### config.mk
export PLATFORM = asap7
export DESIGN_NAME = pe_mac_stream
export DESIGN_NICKNAME = d
export VERILOG_FILES = /design/src/rtl/pe_mac_stream.sv
export SDC_FILE = /design/constraint.sdc
export NUM_CORES = 1
export LEC_CHECK = 0
export ABC_AREA = 1
export ABC_CLOCK_PERIOD_IN_PS = 2060
export BUFFER_PORTS_ARGS = -buffer_cell BUFx2_ASAP7_75t_R
export CORE_UTILIZATION = 69
export CORNER = BC
export CTS_CLUSTER_SIZE = 8
export DETAILED_ROUTE_END_ITERATION = 8
export GPL_TIMING_DRIVEN = 0
export PLACE_DENSITY = 0.92
export SLEW_MARGIN = 10
export SYNTH_ARGS = -nofsm -noshare
export SYNTH_HDL_FRONTEND = slang
export SYNTH_SLANG_ARGS = --single-unit
### constraint.sdc
# times in ps, capacitances in fF
create_clock -name clock_i -period 2060 [get_ports clock_i]
set_input_delay 412 -clock clock_i [delete_from_list [all_inputs] [get_ports clock_i]]
set_output_delay 412 -clock clock_i [all_outputs]
set_load 0.5 [all_outputs]
### src/rtl/pe_mac_stream.sv
// Word-serial signed multiply-accumulate PE: streams operand pairs into a preloaded wide
// accumulator and drains the result as WORD_WIDTH-bit words, with valid/ready on both sides.
//   state | meaning
//   IDLE  | waiting for start_i, addend loaded on start
//   ACCUM | accepting operand beats into the 2-stage product pipeline
//   FLUSH | pipeline draining into the accumulator
//   DRAIN | emitting result words, accumulator shifts per handshake
module pe_mac_stream #(
  parameter int WORD_WIDTH = 17,
  parameter int LAMBDA     = 2,
  parameter int ACC_WIDTH  = 48,
  parameter int OUT_WORDS  = 3
) (
  input  logic                        clock_i,
  input  logic                        reset_i,
  input  logic                        start_i,
  input  logic signed [ACC_WIDTH-1:0] c_din_i,
  input  logic                        in_valid_i,
  output logic                        in_ready_o,
  input  logic                        in_last_i,
  input  logic signed [WORD_WIDTH:0]  a_din_i,
  input  logic signed [WORD_WIDTH:0]  b_din_i,
  input  logic                        lambda_en_i,
  input  logic                        sub_en_i,
  output logic                        out_valid_o,
  input  logic                        out_ready_i,
  output logic [WORD_WIDTH:0]         out_dout_o,
  output logic                        out_last_o,
  output logic                        busy_o,
  output logic                        done_o
);

  localparam int PW = 2 * WORD_WIDTH + 2;
  localparam int CW = $clog2(OUT_WORDS + 1);
  localparam logic signed [ACC_WIDTH-1:0] LAMBDA_S = ACC_WIDTH'(LAMBDA);

  typedef enum logic [1:0] {IDLE, ACCUM, FLUSH, DRAIN} state_t;

  state_t state, state_nxt;

  logic signed [ACC_WIDTH-1:0] acc, term_q, prod_ext, scaled, term;
  logic signed [WORD_WIDTH:0]  a_q, b_q;
  logic signed [PW-1:0]        a_ext, b_ext, prod;
  logic                        lam_q, sub_q, v1, v2;
  logic [CW-1:0]               cnt;
  logic                        done_q;
  logic                        beat_ok;
  logic                        cnt_zero;

  assign cnt_zero = (cnt == '0);
  assign beat_ok  = in_valid_i && in_ready_o;
  assign busy_o   = (state != IDLE);
  assign done_o   = done_q;

  // Product is formed at full signed width, then widened before scaling so nothing is lost.
  assign a_ext    = {{(PW-WORD_WIDTH-1){a_q[WORD_WIDTH]}}, a_q};
  assign b_ext    = {{(PW-WORD_WIDTH-1){b_q[WORD_WIDTH]}}, b_q};
  assign prod     = a_ext * b_ext;
  assign prod_ext = {{(ACC_WIDTH-PW){prod[PW-1]}}, prod};
  assign scaled   = lam_q ? prod_ext * LAMBDA_S : prod_ext;
  assign term     = sub_q ? -scaled : scaled;

  always_ff @(posedge clock_i) begin
    if (reset_i) state <= IDLE;
    else         state <= state_nxt;
  end

  always_comb begin
    state_nxt   = state;
    in_ready_o  = 1'b0;
    out_valid_o = 1'b0;
    out_last_o  = 1'b0;
    out_dout_o  = '0;
    case (state)
      IDLE:  if (start_i) state_nxt = ACCUM;
      ACCUM: begin
        in_ready_o = 1'b1;
        if (in_valid_i && in_last_i) state_nxt = FLUSH;
      end
      FLUSH: if (cnt_zero) state_nxt = DRAIN;
      DRAIN: begin
        out_valid_o = 1'b1;
        out_last_o  = cnt_zero;
        out_dout_o  = cnt_zero ? acc[WORD_WIDTH:0] : {1'b0, acc[WORD_WIDTH-1:0]};
        if (out_ready_i && cnt_zero) state_nxt = IDLE;
      end
      default: state_nxt = IDLE;
    endcase
  end

  always_ff @(posedge clock_i) begin
    if (reset_i) begin
      acc    <= '0;
      a_q    <= '0;
      b_q    <= '0;
      lam_q  <= 1'b0;
      sub_q  <= 1'b0;
      v1     <= 1'b0;
      v2     <= 1'b0;
      term_q <= '0;
      cnt    <= '0;
      done_q <= 1'b0;
    end else begin
      v1 <= beat_ok;
      if (beat_ok) begin
        a_q   <= a_din_i;
        b_q   <= b_din_i;
        lam_q <= lambda_en_i;
        sub_q <= sub_en_i;
      end
      v2     <= v1;
      term_q <= term;
      done_q <= (state == DRAIN) && out_ready_i && cnt_zero;
      // cnt is the flush timer in FLUSH and the remaining-word count in DRAIN.
      case (state)
        IDLE: if (start_i) acc <= c_din_i;
        ACCUM: begin
          cnt <= CW'(1);
          if (v2) acc <= acc + term_q;
        end
        FLUSH: begin
          cnt <= cnt_zero ? CW'(OUT_WORDS - 1) : cnt - 1'b1;
          if (v2) acc <= acc + term_q;
        end
        DRAIN: begin
          if (out_ready_i && !cnt_zero) begin
            cnt <= cnt - 1'b1;
            acc <= acc >>> WORD_WIDTH;
          end
        end
        default: ;
      endcase
    end
  end

endmodule

After elaboration in Yosys (flattened, before gate mapping)
Index checks and enable logic that the tools add are counted.

$add $sub $neg: 3. $mul: 1. Eq/ne operators: 9. Multiplexer cells: 19. Bitwise logic cells: 1. Reduce and logical (&&, ||, !) cells: 16.

Operators with widths (count): two-way mux 48 bit (3); case mux 48 bit (3 select lines) (1); adder 48 bit (1); negator 37 -> 48 bit (1); two-way mux 47 bit (1); multiplier 18 x 18 -> 36 bit (1); two-way mux 18 bit (2); two-way mux 36 bit (1); two-way mux 2 bit (6); inequality test 2 bit, second input constant (4); case mux 2 bit (4 select lines) (1); logical AND 1 bit (6); case mux 2 bit (3 select lines) (1); AND reduction 3 bit (2); == test 2 bit, second input constant (2); logical NOT 2 bit (2); inequality test 2 x 1 -> 1 bit, second input constant (2); AND reduction 4 bit (1); two-way mux 1 bit (3); nonzero test 3 bit (1); == test 2 x 1 -> 1 bit, second input constant (1); AND reduction 2 bit (1); nonzero test 2 bit (1); OR reduction 2 bit (1); 3 further kinds (3).

Register bits after elaboration: 141. Input port bits: 92. Output and inout bits: 23.

Longest topological paths before layout
Gate-level depths: netlist (run 1).

Word-level depth: 5. Depth in mapped cells: 32. Gate-level depth less buffers: 30.

Worst setup path before layout (run 1)
Ideal clock, no wire load.

Path type: reg2reg. Start: register a_q[1]. End: register term_q[32]. Library setup time: 15.4 ps. Arrival time: 686.1 ps. Data required time: 2044.6 ps. Slack: 1358.5 ps. Cell stages (with the launch flop): 32. Period minus slack after synthesis: 701.5 ps. Path through: DFFHQNx1 > BUFx3 > BUFx2 > NOR2x1 > FAx1 > INVx1 > FAx1 > INVx1 > NAND3x1 > INVx1 > FAx1 > INVx1 > XOR2x2 > FAx1 > INVx1 > XOR2x2 > NOR2x1 > AOI21x1 > NOR2x1 > NOR2x1 > OAI21x1 > NAND2x1 > NAND2x2 > XNOR2x1 > NAND2x1 > OAI21x1 > NAND3x1 > NOR2x2 > NAND3x1 > OAI21x1 > AND2x2 > NOR2x2.

Word-level cells in the longest chain between the ends: 4.

RTL lines: from (decl) (RTL line 42) `logic signed [WORD_WIDTH:0] a_q, b_q;`; from (signal assigned) (RTL line 106) `a_q <= a_din_i;`; multiplier 18 x 18 -> 36 bit * (RTL line 58) `assign prod = a_ext * b_ext;`; two-way mux 36 bit * (RTL line 60) `assign scaled = lam_q ? prod_ext * LAMBDA_S : prod_ext;`; negator 37 -> 48 bit (RTL line 61) `assign term = sub_q ? -scaled : scaled;`; two-way mux 48 bit * (RTL line 61); to (signal assigned) (RTL line 112) `term_q <= term;`; to (decl) (RTL line 41) `logic signed [ACC_WIDTH-1:0] acc, term_q, prod_ext, scaled, term;`.

Mark *: on every way between the ends. The rest lies on a longest branch, timed or not. A chain may end at the register's enable or synchronous reset.

Final worst setup path (run 1)
Start: register a_q[17]. End: register term_q[36].

Word-level cells in the longest chain between the ends: 4.

RTL lines (RTL line): multiplier 18 x 18 -> 36 bit * (58); two-way mux 36 bit (60); negator 37 -> 48 bit (61); two-way mux 48 bit * (61).

Marked as above.

==> results of run 1 <==
==> stage by stage <==
stage	total power, mW	worst slack (ps)
floorplan	1.08	1358
global placement	1.16	1302
detailed placement	1.18	1288
CTS	1.33	1288
global route	1.38	1259
finish	1.34	1279
==> final timing paths <==
kind,from,end,cells after the start
setup / recovery,a_q[17],term_q[36],28
hold / removal,v1,v2,1
setup reg to reg,a_q[17],term_q[36],28
hold reg to reg,v1,v2,1
==> cells by family after synthesis <==
logic type      after synthesis  synth area share
buf+inv                     792             0.117
simple gates                960             0.261
flops                       136             0.117
xor+xnor                    230             0.109
compound gates              658             0.217
fa+ha+maj                   303             0.179
==> power groups by stage <==
| stage | clock network [mW] | registers, mW | logic [mW] |
|---|---|---|---|
| after global placement | 0 | 0.191 | 0.971 |
| final | 0.148 | 0.190 | 0.999 |
| after global routing | 0.152 | 0.191 | 1.04 |
| after floorplan | 0 | 0.186 | 0.891 |
| after CTS | 0.148 | 0.189 | 0.992 |
| after detailed placement | 0 | 0.192 | 0.988 |
==> cell type report <==
cell class | count | share of cell area
Buffer | 139 | 0.0305
Clock buffer | 20 | 0.0173
Clock inverter | 12 | 0.00466
Inverter | 653 | 0.0796
Multi-Input combinational cell | 2151 | 0.722
Sequential cell | 136 | 0.110
Tap cell | 162 | 0.0131
Timing Repair Buffer | 113 | 0.0229
==> per-layer routing <==
layer	routed length, um	GRT usage	up-vias
M7	9	0.00163	-
M6	1	0.000211	2
M5	421	0.0566	6
M4	1030	0.0412	290
M3	4190	0.372	2045
M2	2080	0.324	13800
M1	-	-	9046
==> sequential cells by signal, indices dropped and copies added (netlist names) <==
signal and cells:
lam_q 1, v2 1, b_q 18, done_o 1, term_q 43, acc 48, sub_q 1, v1 1
state 2, a_q 18, cnt 2
==> Yosys cell counts (all sizes together) <==
cell	instances
INV	653
NOR2	484
FA	289
NAND2	205
XOR2	200
AND2	197
AO21	173
AOI21	164
BUF	139
DFFHQN	136
OAI21	123
OA21	74
OA211	66
XNOR2	30
AND3	27
AOI221	27
NAND3	27
MAJ	14
AO221	10
AO32	9
NOR3	9
OR2	9
AO22	4
AOI22	3
OAI22	3
AOI211	2
OR3	1
OR4	1
==> worst max-delay path: cells and delay by family, from the launching register on <==
family,cells,cell delay [ps]
AO/OA/AOI/OAI,7,140
XOR/XNOR,3,96
adder cells (fa/ha/maj),5,241
buffers and inverters,6,142
flip-flops,1,36
AND/OR/NAND/NOR,7,105
==> out/results.ini, run 1 <==
[cells_and_area]
multi_input_area_um2 = 260
area_growth_pct = 6.15
drive_above_1_share = 0.279
final_common_cell = INVx1
n_antenna_cell = 0
final_cell_mix = INVx1, NOR2x1, FAx1
final_nets = 3592
finalNonFillerCells = 3386
fillers = 1997
seq_area_um2 = 39.7
design_area_um2 = 360
fin_util = 0.743

[worst_setup_path]
rrSetupSlack_ps = 1279
crit_path_frequent_cell = FAx1
slowest_stage = FAx1
worst_ep_arrival_time_ps = 835
cp.required_ps = 2113
crit_type = reg -> reg
max_stage_delay_ps = 61
worstSetupEndpointType = flip-flop
cp-start-kind = flip-flop
path_max_fanout = 10

[route]
drtIter0Drc = 599
drc_errors = 0
dr.pass1.iters = 4
viasPerCell = 7.44
vias = 25200
antenna_left = 0
routed_wl_mm = 7.73
routedWlPerCell_um = 2.28

[clock_network]
hold_buffers = 0
clock-sinks = 136
cts_setup_buffers = 0
cts.root.buffer_cell = BUFx8
clk_latency_ps = 65
htree_levels = 4
clk_pin_slew_ps = 13
cts_tree = built
cts.path.max_buffers = 2
numCtsBuffers = 17
post_cts_resized = 0

[logic_synthesis]
synth_area_leaders = FAx1, NOR2x1, DFFHQNx1
yosysTopAreaCell = FAx1
synth_top_cell_area_share = 0.174
syn_inst = 3079
syn_area_um2 = 339
synth.distinct_cells = 41
syn-num-nets = 3460
ys_seq_elements = 136
ys_warn_count = 1
syn_avg_cell_area_um2 = 0.110
yosysSeqAreaShare = 0.117

[power_and_ir_drop]
clkPwrFrac = 0.111
comb_power_share = 0.747
swShare = 0.517
p_leak_nw = 253
ir_drop_uv = 1670
powerDensity_nw_per_um2 = 3710
switchingPower_mw = 0.691
internal-power_mw = 0.645
seq_power_share = 0.142

[grt]
grt-ovfl-total = 0
grt_pass1_vias = 24600
track_usage = 0.164
grt_max_degree = 17
grt_pass1_wl_mm = 12.3

[placement]
post-dp-hpwl_mm = 6.56
dp_cells = 3354
place_congestion = 0.681
numPortBuffers = 113
dpl_cell_area_um2 = 352

[sta]
totalNegativeSetupSlack_ps = 0
rsz0062_at_grt = no
hold_ws_ps = 33.7
max_freq_mhz = 1280
hold_viol_final = 0
period_needed_ps = 781
finClkSkew_ps = 8.69
slew_violations = 0
worstMarginPinSlew_ps = 113
finalCritPeriodShare = 0.379
setup-violations-final = 0
relSlewSlack = 0.648

[floorplanning]
die-width_um = 24.2
io_pins = 115
fp.coreArea_um2 = 484
start_util = 0.700
die-area_um2 = 584
fp-row-count = 81
die_h_um = 24.2

[worst_hold_path]
min_path_type = reg -> reg

[flow_run]
drv_cap = 0

[outcome]
status = finished, final reports clean

(Power assumes the default switching activity.)
==> run 2: changes to the inputs <==
==> config.mk (replaced) <==
export PLATFORM = asap7
export DESIGN_NAME = pe_mac_stream
export DESIGN_NICKNAME = d
export VERILOG_FILES = /design/src/rtl/pe_mac_stream.sv
export SDC_FILE = /design/constraint.sdc
export NUM_CORES = 1
export LEC_CHECK = 0
export ABC_AREA = 0
export ABC_CLOCK_PERIOD_IN_PS = 810
export BUFFER_PORTS_ARGS = -buffer_cell BUFx2_ASAP7_75t_R
export CORE_UTILIZATION = 64
export CORNER = BC
export CTS_CLUSTER_SIZE = 8
export DETAILED_ROUTE_END_ITERATION = 8
export GPL_TIMING_DRIVEN = 0
export PLACE_DENSITY = 0.86
export SLEW_MARGIN = 10
export SYNTH_ARGS = -nofsm -noshare
export SYNTH_HDL_FRONTEND = slang
export SYNTH_SLANG_ARGS = --single-unit
==> constraint.sdc (replaced) <==
# times in ps, capacitances in fF
create_clock -name clock_i -period 810 [get_ports clock_i]
set_input_delay 162 -clock clock_i [delete_from_list [all_inputs] [get_ports clock_i]]
set_output_delay 162 -clock clock_i [all_outputs]
set_load 0.5 [all_outputs]
==> out/results.ini, run 2 <==
[logic_synthesis]
ys_seq_elements = 136
synth.distinct_cells = 42
yosysMostFrequentCell = INVx1
ys.flop_type = DFFHQNx1
syn_area_um2 = 337
yosysTopAreaCell = FAx1
syn-num-nets = 3339
syn_avg_cell_area_um2 = 0.114
synth_top_cell_area_share = 0.175
syn_inst = 2958
yosys-top-cells-count = INVx1, NOR2x1, FAx1
postSynth.asyncResetShare = 0
ys_warn_count = 1
yosysSeqAreaShare = 0.118
synth_area_leaders = FAx1, DFFHQNx1, NOR2x1

[power_and_ir_drop]
internal-power_mw = 1.80
p_leak_nw = 273
switchingPower_mw = 1.49
clkPwrFrac = 0.115
swShare = 0.453
ir_drop_uv = 3210
comb_power_share = 0.735
seq_power_share = 0.150
powerDensity_nw_per_um2 = 9020

[placement]
numPortBuffers = 113
post-dp-hpwl_mm = 6.58
place_congestion = 0.628
pre_cts_ws_ps = -116

[worst_setup_path]
timing.rr.start = a_q[8]
crit_end = term_q[46]
cp-startpoint = a_q[8]
max_stage_delay_ps = 64
path_max_fanout = 10
r2r_end = term_q[46]
rrSetupSlack_ps = 20
slowest_stage = FAx1
cp.required_ps = 865
worstSetupEndpointType = flip-flop
ff2ff_path_depth = 28
crit_path_frequent_cell = FAx1
worst_ep_arrival_time_ps = 845
crit_type = reg -> reg
cp-start-kind = flip-flop

[clock_network]
cts_tree = built
htree_levels = 4
clk_pin_slew_ps = 11
numCtsBuffers = 17
cts.path.max_buffers = 2
cts.root.buffer_cell = BUFx8
clk_latency_ps = 63
clock-sinks = 136
hold_buffers = 0

[flow_run]
drv_cap = 0

[sta]
worstMarginPinSlew_ps = 138
period_needed_ps = 790
finalCritPeriodShare = 0.975
layout_setup_ws_ps = 19.9
hold_viol_final = 0
max_freq_mhz = 1270
totalNegativeSetupSlack_ps = 0
relSlewSlack = 0.570
finClkSkew_ps = 7.64
slew_violations = 0
setup-violations-final = 0

[cells_and_area]
regMostFlops = acc
multi_input_area_um2 = 262
drive_above_1_share = 0.394
final_common_cell = INVx1
seq_area_um2 = 39.7
largest_register_ffs = 48
n_antenna_cell = 0
final_cell_mix = INVx1, NOR2x1, FAx1
fillers = 2393
final_nets = 3510
top_regs = acc x48, term_q x43
area_growth_pct = 8.20

[floorplanning]
start_util = 0.649
die-width_um = 25.0
fp.coreArea_um2 = 519
io_pins = 115
die-area_um2 = 623
die_h_um = 25.0
fp-row-count = 84

[route]
drc_errors = 0
wl_m4_mm = 1.11
drtIter0Drc = 766
antenna_left = 0
drt-m2-wl_mm = 2.25
dr_wl_m3_mm = 4.25
viasPerCell = 7.78
routed_wl_mm = 7.82
routedWlPerCell_um = 2.36
dr.pass1.iters = 5
vias = 25700

[grt]
grt_pass1_vias = 24200
grt-ovfl-total = 0
grt_pass1_wl_mm = 12.2
track_usage = 0.152
grt_max_degree = 20

[outcome]
status = finished, final reports clean

[worst_hold_path]
min_path_type = reg -> reg

-- run 2: cell types whose count changed after synthesis, moves of 56 or more --
cell / before / now
XNOR2x2: 28 / 134
OAI21x1: 123 / 33
NAND2x1: 198 / 129
XOR2x2: 198 / 138
MAJx2: 14 / 97
OR3x1: 1 / 59
AND2x2: 197 / 127
NOR2x1: 470 / 359
OR2x2: 9 / 126
AOI21x1: 164 / 21
INVx1: 649 / 534
BUFx2: 122 / 178
-- run 2: layout make-up --
type / count / share of cell area
tap: 168 / 0.0134
inverter: 534 / 0.0641
clock inverter: 11 / 0.00508
buffer: 180 / 0.0420
multi-input combinational: 2106 / 0.717
clock buffer: 21 / 0.0173
timing repair buffer: 154 / 0.0324
sequential: 136 / 0.109
-- run 2: worst min-delay path by stage --
stage | endpoint | slack, ps | cells past startpoint | from
floorplan | v2 | 33 | 1 | v1
detailed placement | v2 | 34 | 1 | v1
finish | v2 | 34 | 1 | v1
global route | v2 | 34 | 1 | v1
CTS | v2 | 34 | 1 | v1
global placement | v2 | 33 | 1 | v1
-- run 2: kinds of logic after synthesis --
logic type                 Yosys count  share of synthesized area
AOI/OAI and AO/OA                  481                      0.170
xor gates and xnor gates           277                      0.132
buffers and inverters              716                      0.109
and+or+nand+nor                    962                      0.258
adders and majority gates          386                      0.213
DFF                                136                      0.118
-- run 2: critical path, delay by kind of cell, from the launching register on --
| family | cells | cell delay (ps) |
|---|---|---|
| AOI/OAI and AO/OA | 4 | 98 |
| buffers and inverters | 7 | 142 |
| adders and majority gates | 6 | 266 |
| DFF | 1 | 35 |
| xor gates and xnor gates | 1 | 30 |
| and+or+nand+nor | 10 | 199 |
-- run 2: power groups by stage --
| stage | sequential (mW) | clock (mW) | combinational (mW) |
|---|---|---|---|
| 2_1_floorplan | 0.486 | 0 | 2.09 |
| 3_3_place_gp | 0.497 | 0 | 2.28 |
| 3_5_place_dp | 0.499 | 0 | 2.31 |
| 4_1_cts | 0.492 | 0.378 | 2.34 |
| 5_1_grt | 0.497 | 0.388 | 2.49 |
| 6_report | 0.494 | 0.378 | 2.42 |
-- run 2: through the flow --
step	area [um2]	utilization	hold WS (ps)	total power [mW]	instances
2_1_floorplan	339	-	32.8	2.57	2958
3_3_place_gp	352	0.677	33.4	2.78	3239
3_5_place_dp	352	0.677	33.6	2.81	3239
4_1_cts	361	0.696	33.6	3.21	3287
5_1_grt	365	0.703	33.9	3.38	3310
6_report	365	0.703	33.6	3.29	3310
-- run 2: what timing repair did --
| action | CTS | global route |
|---|---|---|
| setup buffers | 18 | 23 |
| pin swaps | 14 | 21 |
| gates resized for setup | 5 | 54 |
| endpoints found under the setup margin | 28 | 21 |
-- run 2: routing by layer --
| layer | global-route usage | up-vias | part of all wire |
|---|---|---|---|
| M7 | 0.000992 | - | 0.00077 |
| M6 | 0 | 2 | 0.00038 |
| M5 | 0.0306 | 9 | 0.026 |
| M4 | 0.0402 | 189 | 0.14 |
| M3 | 0.347 | 2234 | 0.54 |
| M2 | 0.314 | 14100 | 0.29 |
| M1 | - | 9159 | - |
==> run 3: changes to the inputs <==
--- a/config.mk
+++ b/config.mk
@@ -8,12 +8,12 @@
 export ABC_AREA = 0
 export ABC_CLOCK_PERIOD_IN_PS = 810
 export BUFFER_PORTS_ARGS = -buffer_cell BUFx2_ASAP7_75t_R
-export CORE_UTILIZATION = 64
+export CORE_UTILIZATION = 45
 export CORNER = BC
 export CTS_CLUSTER_SIZE = 8
 export DETAILED_ROUTE_END_ITERATION = 8
 export GPL_TIMING_DRIVEN = 0
-export PLACE_DENSITY = 0.86
+export PLACE_DENSITY = 0.66
 export SLEW_MARGIN = 10
 export SYNTH_ARGS = -nofsm -noshare
 export SYNTH_HDL_FRONTEND = slang
==> out/results.ini, run 3 (same netlist as run 2, synthesis figures left out) <==
[outcome]
status = finished, final reports clean

[cells_and_area]
largest_register_ffs = 48
top_regs = acc x48, term_q x43
final_common_cell = INVx1
final_cell_mix = INVx1, NOR2x1, FAx1
final_nets = 3518
fin_util = 0.493
n_antenna_cell = 0
drive_above_1_share = 0.394
regMostFlops = acc
design_area_um2 = 368
area_growth_pct = 9.00

[clock_network]
hold_buffers = 0
numCtsBuffers = 17
clk_pin_slew_ps = 11
clock-sinks = 136
cts.root.buffer_cell = BUFx8
cts.path.max_buffers = 2
cts_tree = built
clk_latency_ps = 66
htree_levels = 4

[placement]
dpl_cell_area_um2 = 354
numPortBuffers = 113
place_congestion = 0.633
post-dp-hpwl_mm = 6.94

[route]
wl_m4_um = 961
dr_wl_m3_mm = 4.14
viasPerCell = 7.36
vias = 25000
dr.pass1.iters = 4
drc_errors = 0
dr.max_layer_used = M6
drt-m2-wl_mm = 2.82
routedWlPerCell_um = 2.39
routed_wl_mm = 8.12
antenna_left = 0
drtIter0Drc = 581

[grt]
grt_pass1_wl_mm = 12.6
grt-ovfl-total = 0
track_usage = 0.115
grt_max_degree = 17
grt_pass1_vias = 23700

[worst_setup_path]
cp-start-kind = flip-flop
slowest_stage = FAx1
worstSetupEndpointType = flip-flop
worst_ep_arrival_time_ps = 847
path_max_fanout = 10
crit_type = reg -> reg
cp.required_ps = 866
crit_path_frequent_cell = BUFx6f
max_stage_delay_ps = 48
ff2ff_path_depth = 33

[floorplanning]
fp-row-count = 101
die-area_um2 = 863
die_h_um = 29.4
io_pins = 115
start_util = 0.453
fp.coreArea_um2 = 745
die-width_um = 29.4

[power_and_ir_drop]
internal-power_mw = 1.80
seq_power_share = 0.151
swShare = 0.452
comb_power_share = 0.731
clkPwrFrac = 0.118
ir_drop_uv = 5910
power_mw = 3.28
p_leak_nw = 273
switchingPower_mw = 1.49
powerDensity_nw_per_um2 = 8940

[sta]
finalCritPeriodShare = 0.977
max_freq_mhz = 1260
setup-violations-final = 0
finClkSkew_ps = 11.4
relSlewSlack = 0.580
period_needed_ps = 791
hold_viol_final = 0
totalNegativeSetupSlack_ps = 0
worstMarginPinSlew_ps = 134
slew_violations = 0

[worst_hold_path]
worstHoldPathCells = 1
min_path_type = reg -> reg

[flow_run]
drv_cap = 0

## run 3: changes by cell type in the layout (fill, tap and decap cells not counted), moves of 3 or more
| cell | previous run | this run |
|---|---|---|
| INVx6 | 2 | 5 |
| BUFx6f | 11 | 8 |
| BUFx2 | 248 | 258 |
| BUFx3 | 59 | 68 |
| BUFx4f | 14 | 6 |
## run 3: worst paths after layout
kind	startpoint	endpoint	slack, ps
setup / recovery	b_q[2]	term_q[39]	19
hold / removal	v1	v2	33
hold reg to reg	v1	v2	33
setup reg to reg	b_q[2]	term_q[39]	19
## run 3: area by class of cell
| cell class | instances | area (um2) |
|---|---|---|
| multi-input combinational | 2106 | 261 |
| fill | 3851 | 378 |
| clock inverter | 10 | 1.57 |
| sequential | 136 | 39.7 |
| timing repair buffer | 163 | 12.7 |
| buffer | 179 | 14.8 |
| tap | 253 | 7.38 |
| clock buffer | 22 | 6.60 |
| inverter | 534 | 23.4 |
## run 3: critical path, delay by kind of cell (launching register included)
| family | cells | cell delay (ps) |
|---|---|---|
| buffers and inverters | 11 | 199 |
| AND/OR/NAND/NOR | 9 | 186 |
| adder cells (fa/ha/maj) | 4 | 155 |
| AO/OA/AOI/OAI | 7 | 137 |
| XOR/XNOR | 2 | 48 |
| flip-flops | 1 | 42 |
## run 3: power by group through the flow
stage	registers [mW]	logic, mW	clock network [mW]
finish	0.495	2.40	0.389
detailed placement	0.502	2.33	0
CTS	0.495	2.35	0.392
global route	0.500	2.49	0.401
floorplan	0.486	2.09	0
global placement	0.501	2.31	0
## run 3: metal layers
| metal | up-vias | track usage |
|---|---|---|
| M7 | - | 0 |
| M6 | 0 | 0 |
| M5 | 8 | 0.0223 |
| M4 | 153 | 0.0344 |
| M3 | 1574 | 0.244 |
| M2 | 14100 | 0.257 |
| M1 | 9171 | - |
## run 3: through the flow
step / setup WS [ps] / cells / hold slack (ps)
final: 18.8 / 3403 / 32.8
after floorplan: -21.6 / 2958 / 32.8
after global placement: -118 / 3324 / 33.2
after detailed placement: -126 / 3324 / 33.7
after CTS: 3.28 / 3375 / 29.2
after global routing: -3.80 / 3403 / 33.1
## run 3: timing repair
item                                    CTS  global route
gates resized for setup                  11            24
endpoints found under the setup margin   30            22
pin swaps                                14            17
setup buffers                            20            30
